===== src/rtl/hex_disp_pkg.sv =====
// Shared types and constants for the hex display sequencer.
// Holds the sequencer state encoding, the blank segment pattern and the
// active-low hex-to-seven-segment table (bit0 = top, clockwise, bit6 = middle).
package hex_disp_pkg;

    typedef enum logic [1:0] {
        IDLE   = 2'd0,
        SCAN   = 2'd1,
        COMMIT = 2'd2
    } state_t;

    localparam logic [6:0] SEG_BLANK = 7'h7F;

    // Active-low patterns indexed by nibble value 0..F.
    localparam logic [6:0] SEG_TABLE [16] = '{
        7'h40, 7'h79, 7'h24, 7'h30,
        7'h19, 7'h12, 7'h02, 7'h78,
        7'h00, 7'h10, 7'h08, 7'h03,
        7'h46, 7'h21, 7'h06, 7'h0E
    };

endpackage


===== src/rtl/hex_display_sequencer_seg7_decode.sv =====
// Combinational 4-bit to active-low 7-segment decoder.
// Instantiated once by the sequencer and shared across all digits.
module seg7_decode
    import hex_disp_pkg::*;
(
    input  logic [3:0] nibble,
    output logic [6:0] seg
);

    // Table lookup; every path assigns seg so no storage is implied.
    always_comb begin
        seg = SEG_TABLE[nibble];
    end

endmodule


===== src/rtl/hex_display_sequencer.sv =====
// Hex display sequencer: accepts a packed nibble word via valid/ready,
// scans one digit per cycle through a single shared decoder into staging
// registers, then commits all digits to the registered outputs at once.
// Optional feature macro: HEX_SCROLL_EN adds the scroll_en port and a
// rotation of the committed display every SCROLL_PERIOD idle cycles.
module hex_display_sequencer
    import hex_disp_pkg::*;
#(
    parameter int NUM_DIGITS = 6
`ifdef HEX_SCROLL_EN
    , parameter int SCROLL_PERIOD = 50000000
`endif
) (
    input  logic                    clk,
    input  logic                    reset,
    input  logic                    load_valid,
    output logic                    load_ready,
    input  logic [4*NUM_DIGITS-1:0] load_data,
    input  logic [NUM_DIGITS-1:0]   blank_mask,
    output logic [7*NUM_DIGITS-1:0] hex_out,
    output logic                    busy,
    output logic                    done
`ifdef HEX_SCROLL_EN
    , input  logic                  scroll_en
`endif
);

    localparam int IDX_W = (NUM_DIGITS > 1) ? $clog2(NUM_DIGITS) : 1;
    localparam logic [IDX_W-1:0] LAST_IDX = IDX_W'(NUM_DIGITS - 1);

`ifdef HEX_SCROLL_EN
    localparam int CNT_W = (SCROLL_PERIOD > 1) ? $clog2(SCROLL_PERIOD) : 1;
    localparam logic [CNT_W-1:0] CNT_LAST = CNT_W'(SCROLL_PERIOD - 1);
    logic [CNT_W-1:0] scroll_cnt;
`endif

    state_t                 state;
    logic [IDX_W-1:0]       idx;
    logic [3:0]             shadow_nib   [NUM_DIGITS];
    logic [NUM_DIGITS-1:0]  shadow_blank;
    logic [6:0]             staging      [NUM_DIGITS];
    logic [6:0]             disp         [NUM_DIGITS];
    logic [3:0]             dec_in;
    logic [6:0]             dec_seg;

    // Select the shadow nibble currently being scanned for the shared decoder.
    always_comb begin
        dec_in = shadow_nib[idx];
    end

    seg7_decode u_decode (
        .nibble (dec_in),
        .seg    (dec_seg)
    );

    // Sequencer FSM: accept, per-digit scan into staging, atomic commit.
    always_ff @(posedge clk) begin
        if (reset) begin
            state        <= IDLE;
            idx          <= '0;
            load_ready   <= 1'b1;
            busy         <= 1'b0;
            done         <= 1'b0;
            // NOTE: staging and display arrays are reset because a reset must
            // leave the panel blank; the shadow word is not, since it is only
            // read after an accept has overwritten it.
            for (int i = 0; i < NUM_DIGITS; i++) begin
                staging[i] <= SEG_BLANK;
                disp[i]    <= SEG_BLANK;
            end
`ifdef HEX_SCROLL_EN
            scroll_cnt   <= '0;
`endif
        end else begin
            // NOTE: state is updated with non-blocking assignments so every
            // register here samples pre-edge values regardless of order.
            done <= 1'b0;
            case (state)
                IDLE: begin
                    if (load_valid && load_ready) begin
                        for (int i = 0; i < NUM_DIGITS; i++) begin
                            shadow_nib[i] <= load_data[4*i +: 4];
                        end
                        shadow_blank <= blank_mask;
                        idx          <= '0;
                        load_ready   <= 1'b0;
                        busy         <= 1'b1;
                        state        <= SCAN;
`ifdef HEX_SCROLL_EN
                        scroll_cnt   <= '0;
`endif
                    end
`ifdef HEX_SCROLL_EN
                    else if (!scroll_en) begin
                        scroll_cnt <= '0;
                    end else if (scroll_cnt == CNT_LAST) begin
                        scroll_cnt <= '0;
                        disp[0]    <= disp[NUM_DIGITS-1];
                        for (int i = 1; i < NUM_DIGITS; i++) begin
                            disp[i] <= disp[i-1];
                        end
                    end else begin
                        scroll_cnt <= scroll_cnt + 1'b1;
                    end
`endif
                end
                SCAN: begin
                    staging[idx] <= shadow_blank[idx] ? SEG_BLANK : dec_seg;
                    idx          <= idx + 1'b1;
                    if (idx == LAST_IDX) begin
                        state <= COMMIT;
                    end
                end
                COMMIT: begin
                    for (int i = 0; i < NUM_DIGITS; i++) begin
                        disp[i] <= staging[i];
                    end
                    done       <= 1'b1;
                    load_ready <= 1'b1;
                    busy       <= 1'b0;
                    state      <= IDLE;
                end
                default: begin
                    state      <= IDLE;
                    load_ready <= 1'b1;
                    busy       <= 1'b0;
                end
            endcase
        end
    end

    // Flatten the committed display registers onto the pin vector.
    always_comb begin
        // NOTE: hex_out gets a full default first so no path can leave bits
        // unassigned and infer a latch.
        hex_out = '0;
        for (int i = 0; i < NUM_DIGITS; i++) begin
            hex_out[7*i +: 7] = disp[i];
        end
    end

endmodule

===== config.mk =====
export PLATFORM = asap7
export DESIGN_NAME = hex_display_sequencer
export DESIGN_NICKNAME = d
export VERILOG_FILES = /design/src/rtl/hex_disp_pkg.sv /design/src/rtl/hex_display_sequencer_seg7_decode.sv /design/src/rtl/hex_display_sequencer.sv
export SDC_FILE = /design/constraint.sdc
export NUM_CORES = 1
export LEC_CHECK = 0
export BUFFER_PORTS_ARGS = -buffer_cell BUFx4_ASAP7_75t_R
export CAP_MARGIN = 5
export CORE_MARGIN = 0.75
export CORE_UTILIZATION = 40
export CORNER = BC
export CTS_BUF_LIST = BUFx4_ASAP7_75t_R BUFx8_ASAP7_75t_R
export DETAILED_ROUTE_END_ITERATION = 16
export PLACE_DENSITY = 0.72
export SLEW_MARGIN = 20
export SYNTH_ARGS = -nofsm -noshare
export SYNTH_HDL_FRONTEND = slang
export SYNTH_SLANG_ARGS = --single-unit
export TNS_END_PERCENT = 5

===== constraint.sdc =====
# times in ps, capacitances in fF
create_clock -name clk -period 364 [get_ports clk]
set_input_delay 18.2 -clock clk [delete_from_list [all_inputs] [get_ports clk]]
set_output_delay 18.2 -clock clk [all_outputs]
set_load 1 [all_outputs]

==> results of run 1 <==
per-layer routing:
layer | global-route usage (%) | share of wire [%] | routed length, µm | up-vias
M7 | 0 | 0 | 0 | -
M6 | 0 | 0 | 0 | 0
M5 | 2.06 | 2.7 | 39 | 0
M4 | 2.77 | 7.5 | 107 | 62
M3 | 14.5 | 48 | 681 | 282
M2 | 17.2 | 42 | 592 | 2805
M1 | - | - | - | 2239
sequential cells by signal, indices dropped and copies added (netlist names), named ones only:
signal        cells
done              1
idx               3
load_ready        1
busy              1
disp             42
state             2
shadow_blank      6
shadow_nib       24
staging          42
repair_timing:
| item | CTS | global route |
|---|---|---|
| hold buffers | 62 | 10 |
| setup buffers | 0 | 0 |
| hold endpoints to repair | 34 | 10 |
| gates resized for setup | 0 | 0 |
worst paths after layout:
path	start	end	slack, ps
setup / recovery	idx[0]	staging[1][2]	77
hold / removal	load_data[11]	shadow_nib[2][3]	2
setup reg to reg	idx[0]	staging[1][2]	77
hold reg to reg	staging[0][1]	disp[0][1]	33
kinds of logic after synthesis:
logic type | share of synthesized area (%)
flops | 46.8
simple gates | 18.2
fa+ha+maj | 0.169
compound gates | 25.3
buf+inv | 9.27
xor+xnor | 0.206
worst max-delay path: stages, from the launching register on:
cell and delay (ps):
DFFHQNx1_ASAP7_75t_R 65, INVx2_ASAP7_75t_R 24, OA211x2_ASAP7_75t_R 35, OA21x2_ASAP7_75t_R 17
OR4x1_ASAP7_75t_R 67, OR3x2_ASAP7_75t_R 49, OA21x2_ASAP7_75t_R 20
power by group through the flow:
| stage | clock [µW] | combinational (µW) | sequential (µW) |
|---|---|---|---|
| 2_1_floorplan | 0 | 232 | 630 |
| 3_3_place_gp | 0 | 248 | 636 |
| 3_5_place_dp | 0 | 251 | 636 |
| 4_1_cts | 462 | 266 | 620 |
| 5_1_grt | 479 | 282 | 623 |
| 6_report | 458 | 268 | 620 |
cells in the final DEF (no fill, tap or decap):
cell,netlist,layout
AND4x1_ASAP7_75t_R,10,10
AND2x2_ASAP7_75t_R,15,15
OR3x1_ASAP7_75t_R,54,54
OR5x1_ASAP7_75t_R,2,2
OA31x2_ASAP7_75t_R,7,7
INVx3_ASAP7_75t_R,0,1
BUFx2_ASAP7_75t_R,27,72
AO221x1_ASAP7_75t_R,4,4
OAI21x1_ASAP7_75t_R,4,4
INVx4_ASAP7_75t_R,0,1
BUFx4_ASAP7_75t_R,0,82
OR2x2_ASAP7_75t_R,10,10
BUFx6f_ASAP7_75t_R,2,3
NAND2x1_ASAP7_75t_R,18,18
NOR2x1_ASAP7_75t_R,37,37
AOI221x1_ASAP7_75t_R,4,4
DFFHQNx1_ASAP7_75t_R,125,125
AO221x2_ASAP7_75t_R,1,1
OA21x2_ASAP7_75t_R,47,47
MAJx2_ASAP7_75t_R,1,1
OA33x2_ASAP7_75t_R,5,5
OR3x2_ASAP7_75t_R,1,1
BUFx8_ASAP7_75t_R,0,18
XNOR2x2_ASAP7_75t_R,1,1
AO21x1_ASAP7_75t_R,39,39
OR4x1_ASAP7_75t_R,1,1
INVx1_ASAP7_75t_R,98,98
AND3x1_ASAP7_75t_R,11,11
AO211x2_ASAP7_75t_R,1,1
OA211x2_ASAP7_75t_R,9,9
AOI22x1_ASAP7_75t_R,36,36
AOI211x1_ASAP7_75t_R,2,2
INVx2_ASAP7_75t_R,1,7
AOI21x1_ASAP7_75t_R,3,3
cell type report:
cell class / instances / area (µm²)
Timing Repair Buffer: 152 / 13.5
Inverter: 99 / 4.34
Sequential cell: 125 / 36.5
Tap cell: 102 / 2.97
Fill cell: 890 / 96.2
Clock inverter: 8 / 0.510
Multi-Input combinational cell: 323 / 34.2
Clock buffer: 23 / 3.66
stage by stage:
stage               worst slack [ps]  hold WS [ps]  util (%)  cell area (µm²)  power [µW]
floorplan                        147          21.8         -             77.8         862
global placement                89.7          34.9      44.9             86.2         884
detailed placement              80.7          35.0      44.9             86.2         888
CTS                             79.8          1.21      49.5             94.9        1350
global route                    70.9       0.00133      49.9             95.6        1380
finish                          76.6          2.22      49.9             95.6        1350
==> run_results.csv, run 1 <==
group,metric,value,unit
outcome,outcome,"complete, no violations",
timing,fin_setup_tns,0,ps
logic_synthesis,mappedNetlistNets,614,
logic_synthesis,synth_cells,581,
die,die-height,15.4,µm
global_route,global_routing_usage_summed_across_all_routing_layers,7.50,%
logic_synthesis,synth_top_area_cell,"DFFHQNx1_ASAP7_75t_R",
global_route,grt_first_pass_wirelength,2370,µm
drt,viasPerCell,6.48,
clock_tree,cts_htree_levels,4,
drt,drt-initial-drc-count,59,
clock_tree,ctsLongestPathBuffers,2,
logic_synthesis,asyncSetResetFlopFracSynth,0,%
drt,wl_per_cell,1.71,µm
timing,transition_at_the_pin_with_the_smallest_max_transition_slack,113,ps
cells_and_area,final_layout_size_suffix_gt1_share,38.6,%
setup_path,timing.critical_path.arrival,339,ps
cells_and_area,area_delta_synth_final,22.9,%
pwr,total_switching_power,367,µW
timing,rsz0062_at_grt,"no",
cells_and_area,count_of_nets_after_finishing,751,
logic_synthesis,postSynthAreaPerCell,0.134,µm²
logic_synthesis,mappedNetlistArea,77.8,µm²
logic_synthesis,synth_top_area_share,46.8,%
timing,period_needed,287,ps
worst_hold_path,worst_hold_path_class,"in2reg",
clock_tree,clkSlewWorstSetupHoldPaths,12,ps
timing,setup_viol_count_final,0,
timing,period_utilization_post_route,79.0,%
die,boundaryPins,78,
setup_path,worst_setup_path_start_kind,"register",
die,core_area,192,µm²
pwr,power.share.sequential,46.1,%
logic_synthesis,synth.top_cells.by_area,"DFFHQNx1_ASAP7_75t_R 47%, AOI22x1_ASAP7_75t_R 6.7%, OA21x2_ASAP7_75t_R 6.2%, OR3x1_ASAP7_75t_R 6.1%, INVx1_ASAP7_75t_R 5.5%",
logic_synthesis,ys_ff_latch,125,
timing,maxClockFrequency,3480,MHz
pwr,static-leakage-power,0.0651,µW
clock_tree,tritoncts_num_sinks,125,
run,cap_violations,0,
logic_synthesis,yosys.cell_types.count,32,
global_route,vias_in_the_first_global_route,5206,
logic_synthesis,top_cells_by_instance_count_after_synthesis,"125 x DFFHQNx1_ASAP7_75t_R, 98 x INVx1_ASAP7_75t_R, 54 x OR3x1_ASAP7_75t_R",
timing,relSlewSlack,64.8,%
timing,setup_skew,5.09,ps
clock_tree,cts_buffers,17,
drt,drc,0,
clock_tree,insertion_delay,58,ps
timing,report.final.slew_viol_count,0,
drt,wl,1420,µm
drt,firstDrtPassIters,4,
die,die_area,239,µm²
drt,via_count,5388,
placement,dp.cells,729,
die,die_w,15.4,µm
logic_synthesis,seq_area_frac_synth,46.8,%
pwr,power.density_cell_area,14100,nW/µm²
logic_synthesis,synth.most_common_cell,"DFFHQNx1_ASAP7_75t_R",
logic_synthesis,synth_top_flop_cell,"DFFHQNx1_ASAP7_75t_R",
die,start_util,40.6,%
setup_path,ff2ff_path_depth,6,
cells_and_area,finalNonFillerCells,832,
logic_synthesis,synthesis.yosys.warnings,3,
drt,final_antenna_net_count,0,
pwr,p_sw_share,27.3,%
pwr,power.ir.vdd_worst,4.47,mV
placement,gp_congestion,0.528,
clock_tree,tritoncts,"done",
placement,place.detailed.hpwl,999,µm
pwr,clock_power_share,34.0,%
setup_path,worstPathMaxFanout,21,
placement,io_buffer_count,77,
global_route,grt_max_degree,52,
setup_path,worst_ep_required_time,416,ps
pwr,combinationalPowerShare,19.9,%
worst_hold_path,whs_path_depth,4,
global_route,globalRouteOverflowTotal,0,
setup_path,path_class,"reg2reg",
timing,final-hold-violation-count,0,
cells_and_area,num_antenna_cells,0,
pwr,internal_power,979,µW
clock_tree,ctsRootBufferMaster,"BUFx4_ASAP7_75t_R",
die,placement_rows,51,
setup_path,category_of_the_worst_setup_path_capture_point,"register",
Note: power is estimated with default switching activity, not from simulation.
==> run 2: changes to the inputs <==
- ABC_AREA: default -> 1
- clock period: 364 -> 300 ps (I/O delays scaled with it)
==> run_results.csv, run 2 <==
group,metric,value,unit
setup_path,timing.critical_path.arrival,291,ps
pwr,power.density_cell_area,18100,nW/µm²
logic_synthesis,ys_ff_latch,125,
placement,place.detailed.hpwl,965,µm
clock_tree,ctsLongestPathBuffers,2,
cells_and_area,final_layout_size_suffix_gt1_share,35.7,%
die,die_w,15.4,µm
global_route,globalRouteOverflowTotal,0,
run,cap_violations,0,
timing,final-hold-violation-count,0,
clock_tree,cts_htree_levels,4,
logic_synthesis,synth.most_common_cell,"DFFHQNx1_ASAP7_75t_R",
die,start_util,40.4,%
pwr,static-leakage-power,0.0660,µW
cells_and_area,final.fill_count,895,
timing,setup_ws,54.3,ps
setup_path,worst_ep_required_time,345,ps
worst_hold_path,whs_path_depth,4,
pwr,power.ir.vdd_worst,4.32,mV
clock_tree,cts_hold_repair.buffers,84,
global_route,grt_max_degree,44,
setup_path,worstPathMaxFanout,16,
drt,drc,0,
placement,pre_cts_setup_slack,56.3,ps
setup_path,path_common_cell,"NOR2x2_ASAP7_75t_R",
die,die-height,15.4,µm
clock_tree,tritoncts,"done",
global_route,grt_first_pass_wirelength,2260,µm
placement,dp.cells,715,
logic_synthesis,asyncSetResetFlopFracSynth,0,%
logic_synthesis,synth_top_area_cell,"DFFHQNx1_ASAP7_75t_R",
die,boundaryPins,78,
clock_tree,ctsRootBufferMaster,"BUFx4_ASAP7_75t_R",
logic_synthesis,top_cells_by_instance_count_after_synthesis,"125 x DFFHQNx1_ASAP7_75t_R, 79 x INVx1_ASAP7_75t_R, 53 x AOI21x1_ASAP7_75t_R",
cells_and_area,finalNonFillerCells,831,
timing,fin_setup_tns,0,ps
cells_and_area,count_of_nets_after_finishing,749,
outcome,outcome,"complete, no violations",
clock_tree,cts_buffers,17,
setup_path,top_cell_family_by_delay_on_the_critical_path,"buffers and inverters",
clock_tree,tritoncts_num_sinks,125,
worst_hold_path,worst_hold_path_class,"in2reg",
logic_synthesis,seq_area_frac_synth,47.4,%
timing,relSlewSlack,53.1,%
global_route,vias_in_the_first_global_route,4957,
drt,drt-initial-drc-count,64,
timing,rsz0062_at_grt,"no",
cells_and_area,largestRegisters,"disp (42), staging (42), shadow_nib (24)",
cells_and_area,sequential_cell_area,36.5,µm²
setup_path,regToRegSetupSlack,54,ps
worst_hold_path,holdCritStartpoint,"reset",
logic_synthesis,mappedNetlistArea,76.9,µm²
setup_path,worst_path_max_delay_cell,"DFFHQNx1_ASAP7_75t_R",
drt,wl_per_cell,1.60,µm
timing,maxClockFrequency,4070,MHz
logic_synthesis,synth_cells,561,
logic_synthesis,synth.top_cells.by_area,"DFFHQNx1_ASAP7_75t_R 47%, AOI21x1_ASAP7_75t_R 8.0%, AOI22x1_ASAP7_75t_R 8.0%, NOR2x1_ASAP7_75t_R 5.5%, AO21x1_ASAP7_75t_R 4.6%",
logic_synthesis,synth_top_area_share,47.4,%
logic_synthesis,synthesis.yosys.warnings,3,
drt,final_antenna_net_count,0,
logic_synthesis,yosys.cell_types.count,25,
clock_tree,insertion_delay,57,ps
setup_path,cp_slowest_stage_delay,36,ps
setup_path,category_of_the_worst_setup_path_capture_point,"register",
clock_tree,postCtsResizedCells,0,
setup_path,path_class,"reg2reg",
die,placement_rows,51,
timing,final.hold.worst_slack,2.86,ps
timing,report.final.slew_viol_count,0,
drt,firstDrtPassIters,3,
clock_tree,clkSlewWorstSetupHoldPaths,12,ps
drt,via_count,5037,
cells_and_area,mostFrequentLayoutCell,"DFFHQNx1_ASAP7_75t_R",
timing,period_needed,246,ps
cells_and_area,area_delta_synth_final,25.3,%
drt,wl,1330,µm
logic_synthesis,synth_top_flop_cell,"DFFHQNx1_ASAP7_75t_R",
logic_synthesis,postSynthAreaPerCell,0.137,µm²
timing,transition_at_the_pin_with_the_smallest_max_transition_slack,150,ps
pwr,power,1740,µW
global_route,global_routing_usage_summed_across_all_routing_layers,7.52,%
setup_path,path_cells,"BUFx3 > INVx8 > NOR2x2 > OAI21x1 > NAND2x1 > AOI21x1 > INVx3 > NAND2x2 > NAND2x2 > INVx3 > NOR2x2 > NOR2x2 > AOI21x1",
setup_path,reg2reg_to,"staging[4][6]",
timing,setup_skew,3.39,ps
drt,m3_length,656,µm
placement,gp_congestion,0.516,
drt,wl_m4,86,µm
timing,setup_viol_count_final,0,
clock_tree,cts_setup_buffers,0,
die,die_area,236,µm²
placement,io_buffer_count,77,
die,core_area,190,µm²
logic_synthesis,mappedNetlistNets,594,
cells_and_area,num_antenna_cells,0,
drt,routedLengthm2,555,µm
drt,viasPerCell,6.06,
cells_and_area,final_cell_mix,"125 x DFFHQNx1_ASAP7_75t_R, 84 x BUFx2_ASAP7_75t_R, 79 x INVx1_ASAP7_75t_R, 79 x BUFx4_ASAP7_75t_R, 53 x AOI21x1_ASAP7_75t_R",
cells_and_area,multi_input_combinational_cell_area,33.2,µm²
setup_path,path_buf_inv,4,
timing,period_utilization_post_route,81.9,%
setup_path,worst_setup_path_start_kind,"register",
setup_path,ff2ff_path_depth,13,
## run 2: cell families (layout without fill, tap and decap cells)
logic type / Yosys count / count (layout) / synth area share (%)
flops: 125 / 125 / 47.4
simple gates: 152 / 152 / 18.7
compound gates: 161 / 161 / 24.4
buf+inv: 123 / 291 / 9.45
## run 2: report_power, final
group          internal [µW]  total, µW  switching, µW
Combinational            173        394            221
Clock                    312        581            269
Sequential               724        768           43.3
## run 2: worst register-to-register path: cells and delay by family, from the launching register on
| kind | cells | stage delay, ps |
|---|---|---|
| simple gates | 6 | 72 |
| compound gates | 3 | 48 |
| flops | 1 | 36 |
| buf+inv | 4 | 79 |
## run 2: worst max-delay path by stage
| stage | endpoint | slack (ps) | depth (start not counted) |
|---|---|---|---|
| after floorplan | staging[0][1] | 83 | 12 |
| after global placement | staging[0][6] | 61 | 13 |
| after detailed placement | staging[2][6] | 56 | 13 |
| after CTS | staging[3][5] | 55 | 13 |
| after global routing | staging[4][6] | 44 | 13 |
| final | staging[4][6] | 54 | 13 |
## run 2: stage by stage
stage                     util (%)  instance area [µm²]
after global routing          50.6                 96.3
after global placement        45.0                 85.6
after detailed placement      45.0                 85.6
final                         50.6                 96.3
after floorplan                  -                 76.9
after CTS                     50.6                 96.3
## run 2: final cells by class
class,instances,area share (%)
Tap cell,102,3.09
Timing Repair Buffer,169,15.4
Inverter,90,4.46
Sequential cell,125,37.8
Clock inverter,12,1.32
Clock buffer,20,3.48
Multi-Input combinational cell,313,34.4
## run 2: per-layer routing
layer / vias to the layer above / global-route usage (%) / part of all wire [%]
M1: 2129 / - / -
M2: 2656 / 16.7 / 42
M3: 209 / 14.8 / 49
M4: 43 / 2.75 / 6.5
M5: 0 / 2.49 / 2.6
M6: 0 / 0 / 0
M7: - / 0 / 0
==> run 3: changes to the inputs <==
- ABC_AREA: 1 -> 0
- clock period: 300 -> 260 ps (I/O delays scaled with it)
==> run_results.csv, run 3 (synthesis gave the netlist of run 1 again) <==
group,metric,value,unit
die,core_area,192,µm²
setup_path,ff2ff_path_depth,6,
setup_path,category_of_the_worst_setup_path_capture_point,"register",
timing,final-hold-violation-count,0,
drt,dr.max_layer_used,"M5",
timing,fin_setup_tns,0,ps
cells_and_area,count_of_nets_after_finishing,785,
run,cap_violations,0,
clock_tree,tritoncts_num_sinks,125,
placement,place.detailed.hpwl,1020,µm
global_route,global_routing_usage_summed_across_all_routing_layers,7.88,%
setup_path,worstSetupEndpoint,"staging[1][2]",
timing,transition_at_the_pin_with_the_smallest_max_transition_slack,91.7,ps
drt,final_antenna_net_count,0,
drt,wl_per_cell,1.70,µm
timing,report.final.slew_viol_count,0,
die,placement_rows,51,
global_route,grt_max_degree,50,
die,boundaryPins,78,
cells_and_area,largestRegisters,"disp (42), staging (42), shadow_nib (24)",
clock_tree,postCtsResizedCells,0,
timing,relSlewSlack,71.3,%
drt,m3_length,716,µm
pwr,power.density_cell_area,19800,nW/µm²
worst_hold_path,worst_hold_path_class,"in2reg",
placement,placed_area,87.5,µm²
cells_and_area,design_area,98.5,µm²
cells_and_area,sequential_cell_area,36.5,µm²
timing,maxClockFrequency,4190,MHz
drt,firstDrtPassIters,3,
cells_and_area,multi_input_combinational_cell_area,34.2,µm²
global_route,vias_in_the_first_global_route,5454,
setup_path,path_buf_inv,1,
drt,routedLengthm2,628,µm
cells_and_area,num_antenna_cells,0,
cells_and_area,final.fill_count,949,
pwr,power,1950,µW
die,die_w,15.4,µm
global_route,grt_first_pass_wirelength,2500,µm
cells_and_area,mostFrequentLayoutCell,"DFFHQNx1_ASAP7_75t_R",
timing,setup_viol_count_final,0,
clock_tree,cts_buffers,17,
setup_path,timing.critical_path.arrival,292,ps
setup_path,reg2reg_to,"staging[1][2]",
timing,setup_skew,5.60,ps
pwr,power.ir.vdd_worst,5.73,mV
drt,via_count,5550,
die,die_area,239,µm²
setup_path,worstPathMaxFanout,10,
placement,io_buffer_count,77,
die,die-height,15.4,µm
setup_path,path_cells,"INVx1 > AND2x2 > AO221x1 > OA211x2 > OR3x2 > OA21x2",
placement,gp_congestion,0.535,
cells_and_area,area_delta_synth_final,26.6,%
setup_path,path_class,"reg2reg",
clock_tree,ctsLongestPathBuffers,2,
global_route,globalRouteOverflowTotal,0,
drt,drc,0,
setup_path,top_cell_family_by_delay_on_the_critical_path,"compound AO/OA/AOI/OAI gates",
timing,setup_ws,21.5,ps
cells_and_area,final_cell_mix,"125 x DFFHQNx1_ASAP7_75t_R, 98 x INVx1_ASAP7_75t_R, 93 x BUFx2_ASAP7_75t_R, 80 x BUFx4_ASAP7_75t_R, 54 x OR3x1_ASAP7_75t_R",
setup_path,cp_slowest_stage_delay,48,ps
timing,rsz0062_at_grt,"no",
drt,drt-initial-drc-count,130,
clock_tree,ctsRootBufferMaster,"BUFx4_ASAP7_75t_R",
drt,wl_m4,103,µm
pwr,static-leakage-power,0.0677,µW
setup_path,worst_setup_path_start_kind,"register",
timing,period_needed,239,ps
drt,viasPerCell,6.40,
placement,pre_cts_setup_slack,21.3,ps
clock_tree,insertion_delay,59,ps
timing,period_utilization_post_route,91.7,%
setup_path,regToRegSetupSlack,21,ps
clock_tree,clkSlewWorstSetupHoldPaths,12,ps
clock_tree,cts_setup_buffers,0,
clock_tree,tritoncts,"done",
setup_path,worstSetupPathDepth,6,
setup_path,worst_path_max_delay_cell,"DFFHQNx1_ASAP7_75t_R",
cells_and_area,final_layout_size_suffix_gt1_share,41.4,%
outcome,outcome,"complete, no violations",
clock_tree,cts_htree_levels,4,
timing,final.hold.worst_slack,6.86,ps
drt,wl,1480,µm
setup_path,worst_ep_required_time,314,ps
die,start_util,40.6,%
-- run 3: changes by cell type in the layout (fill, tap and decap cells not counted), sizes merged, moves of 13 or more --
cell   delta
OR3      +55
AOI21    -50
OA21     +42
AND3     -26
NOR2     -22
BUF      +18
NAND2    -14
OAI21    -13
-- run 3: stage by stage --
stage | std cells | utilization (%)
after floorplan | 581 | -
after global placement | 742 | 45.6
after global routing | 867 | 51.4
final | 867 | 51.4
after CTS | 867 | 51.4
after detailed placement | 742 | 45.6
-- run 3: worst min-delay path, delay by kind of cell --
| family | cells | cell delay (ps) |
|---|---|---|
| and+or+nand+nor | 1 | 17 |
| buffers and inverters | 3 | 46 |
-- run 3: worst min-delay path by stage --
stage          slack [ps]     startpoint  cells past startpoint          endpoint
3_5_place_dp           34  load_data[20]                      2  shadow_nib[5][0]
4_1_cts                 6          reset                      4              busy
6_report                7          reset                      4              busy
5_1_grt                 5  blank_mask[3]                      5   shadow_blank[3]
2_1_floorplan          17  blank_mask[0]                      1   shadow_blank[0]
3_3_place_gp           34  load_data[20]                      2  shadow_nib[5][0]
-- run 3: what timing repair did --
item | in CTS | in global routing
endpoints found under the setup margin | 0 | 0
endpoints found under the hold margin | 35 | 0
hold buffers | 93 | 0
-- run 3: final cells by class --
type,count,share of cell area [%]
multi-input combinational,323,34.7
tap,102,3.02
clock inverter,11,0.829
inverter,99,4.41
timing repair buffer,186,16.6
clock buffer,21,3.51
sequential,125,37.0
-- run 3: per-layer routing --
layer | global-route usage (%) | vias to the layer above
M6 | 0 | 0
M2 | 18.4 | 2919
M4 | 2.60 | 47
M3 | 15.4 | 276
M7 | 0 | -
M1 | - | 2308
M5 | 1.93 | 0
-- run 3: where the power goes --
part | switching (µW) | internal (µW)
Sequential | 48.0 | 817
Combinational | 210 | 224
Clock | 290 | 361
Total | 548 | 1400
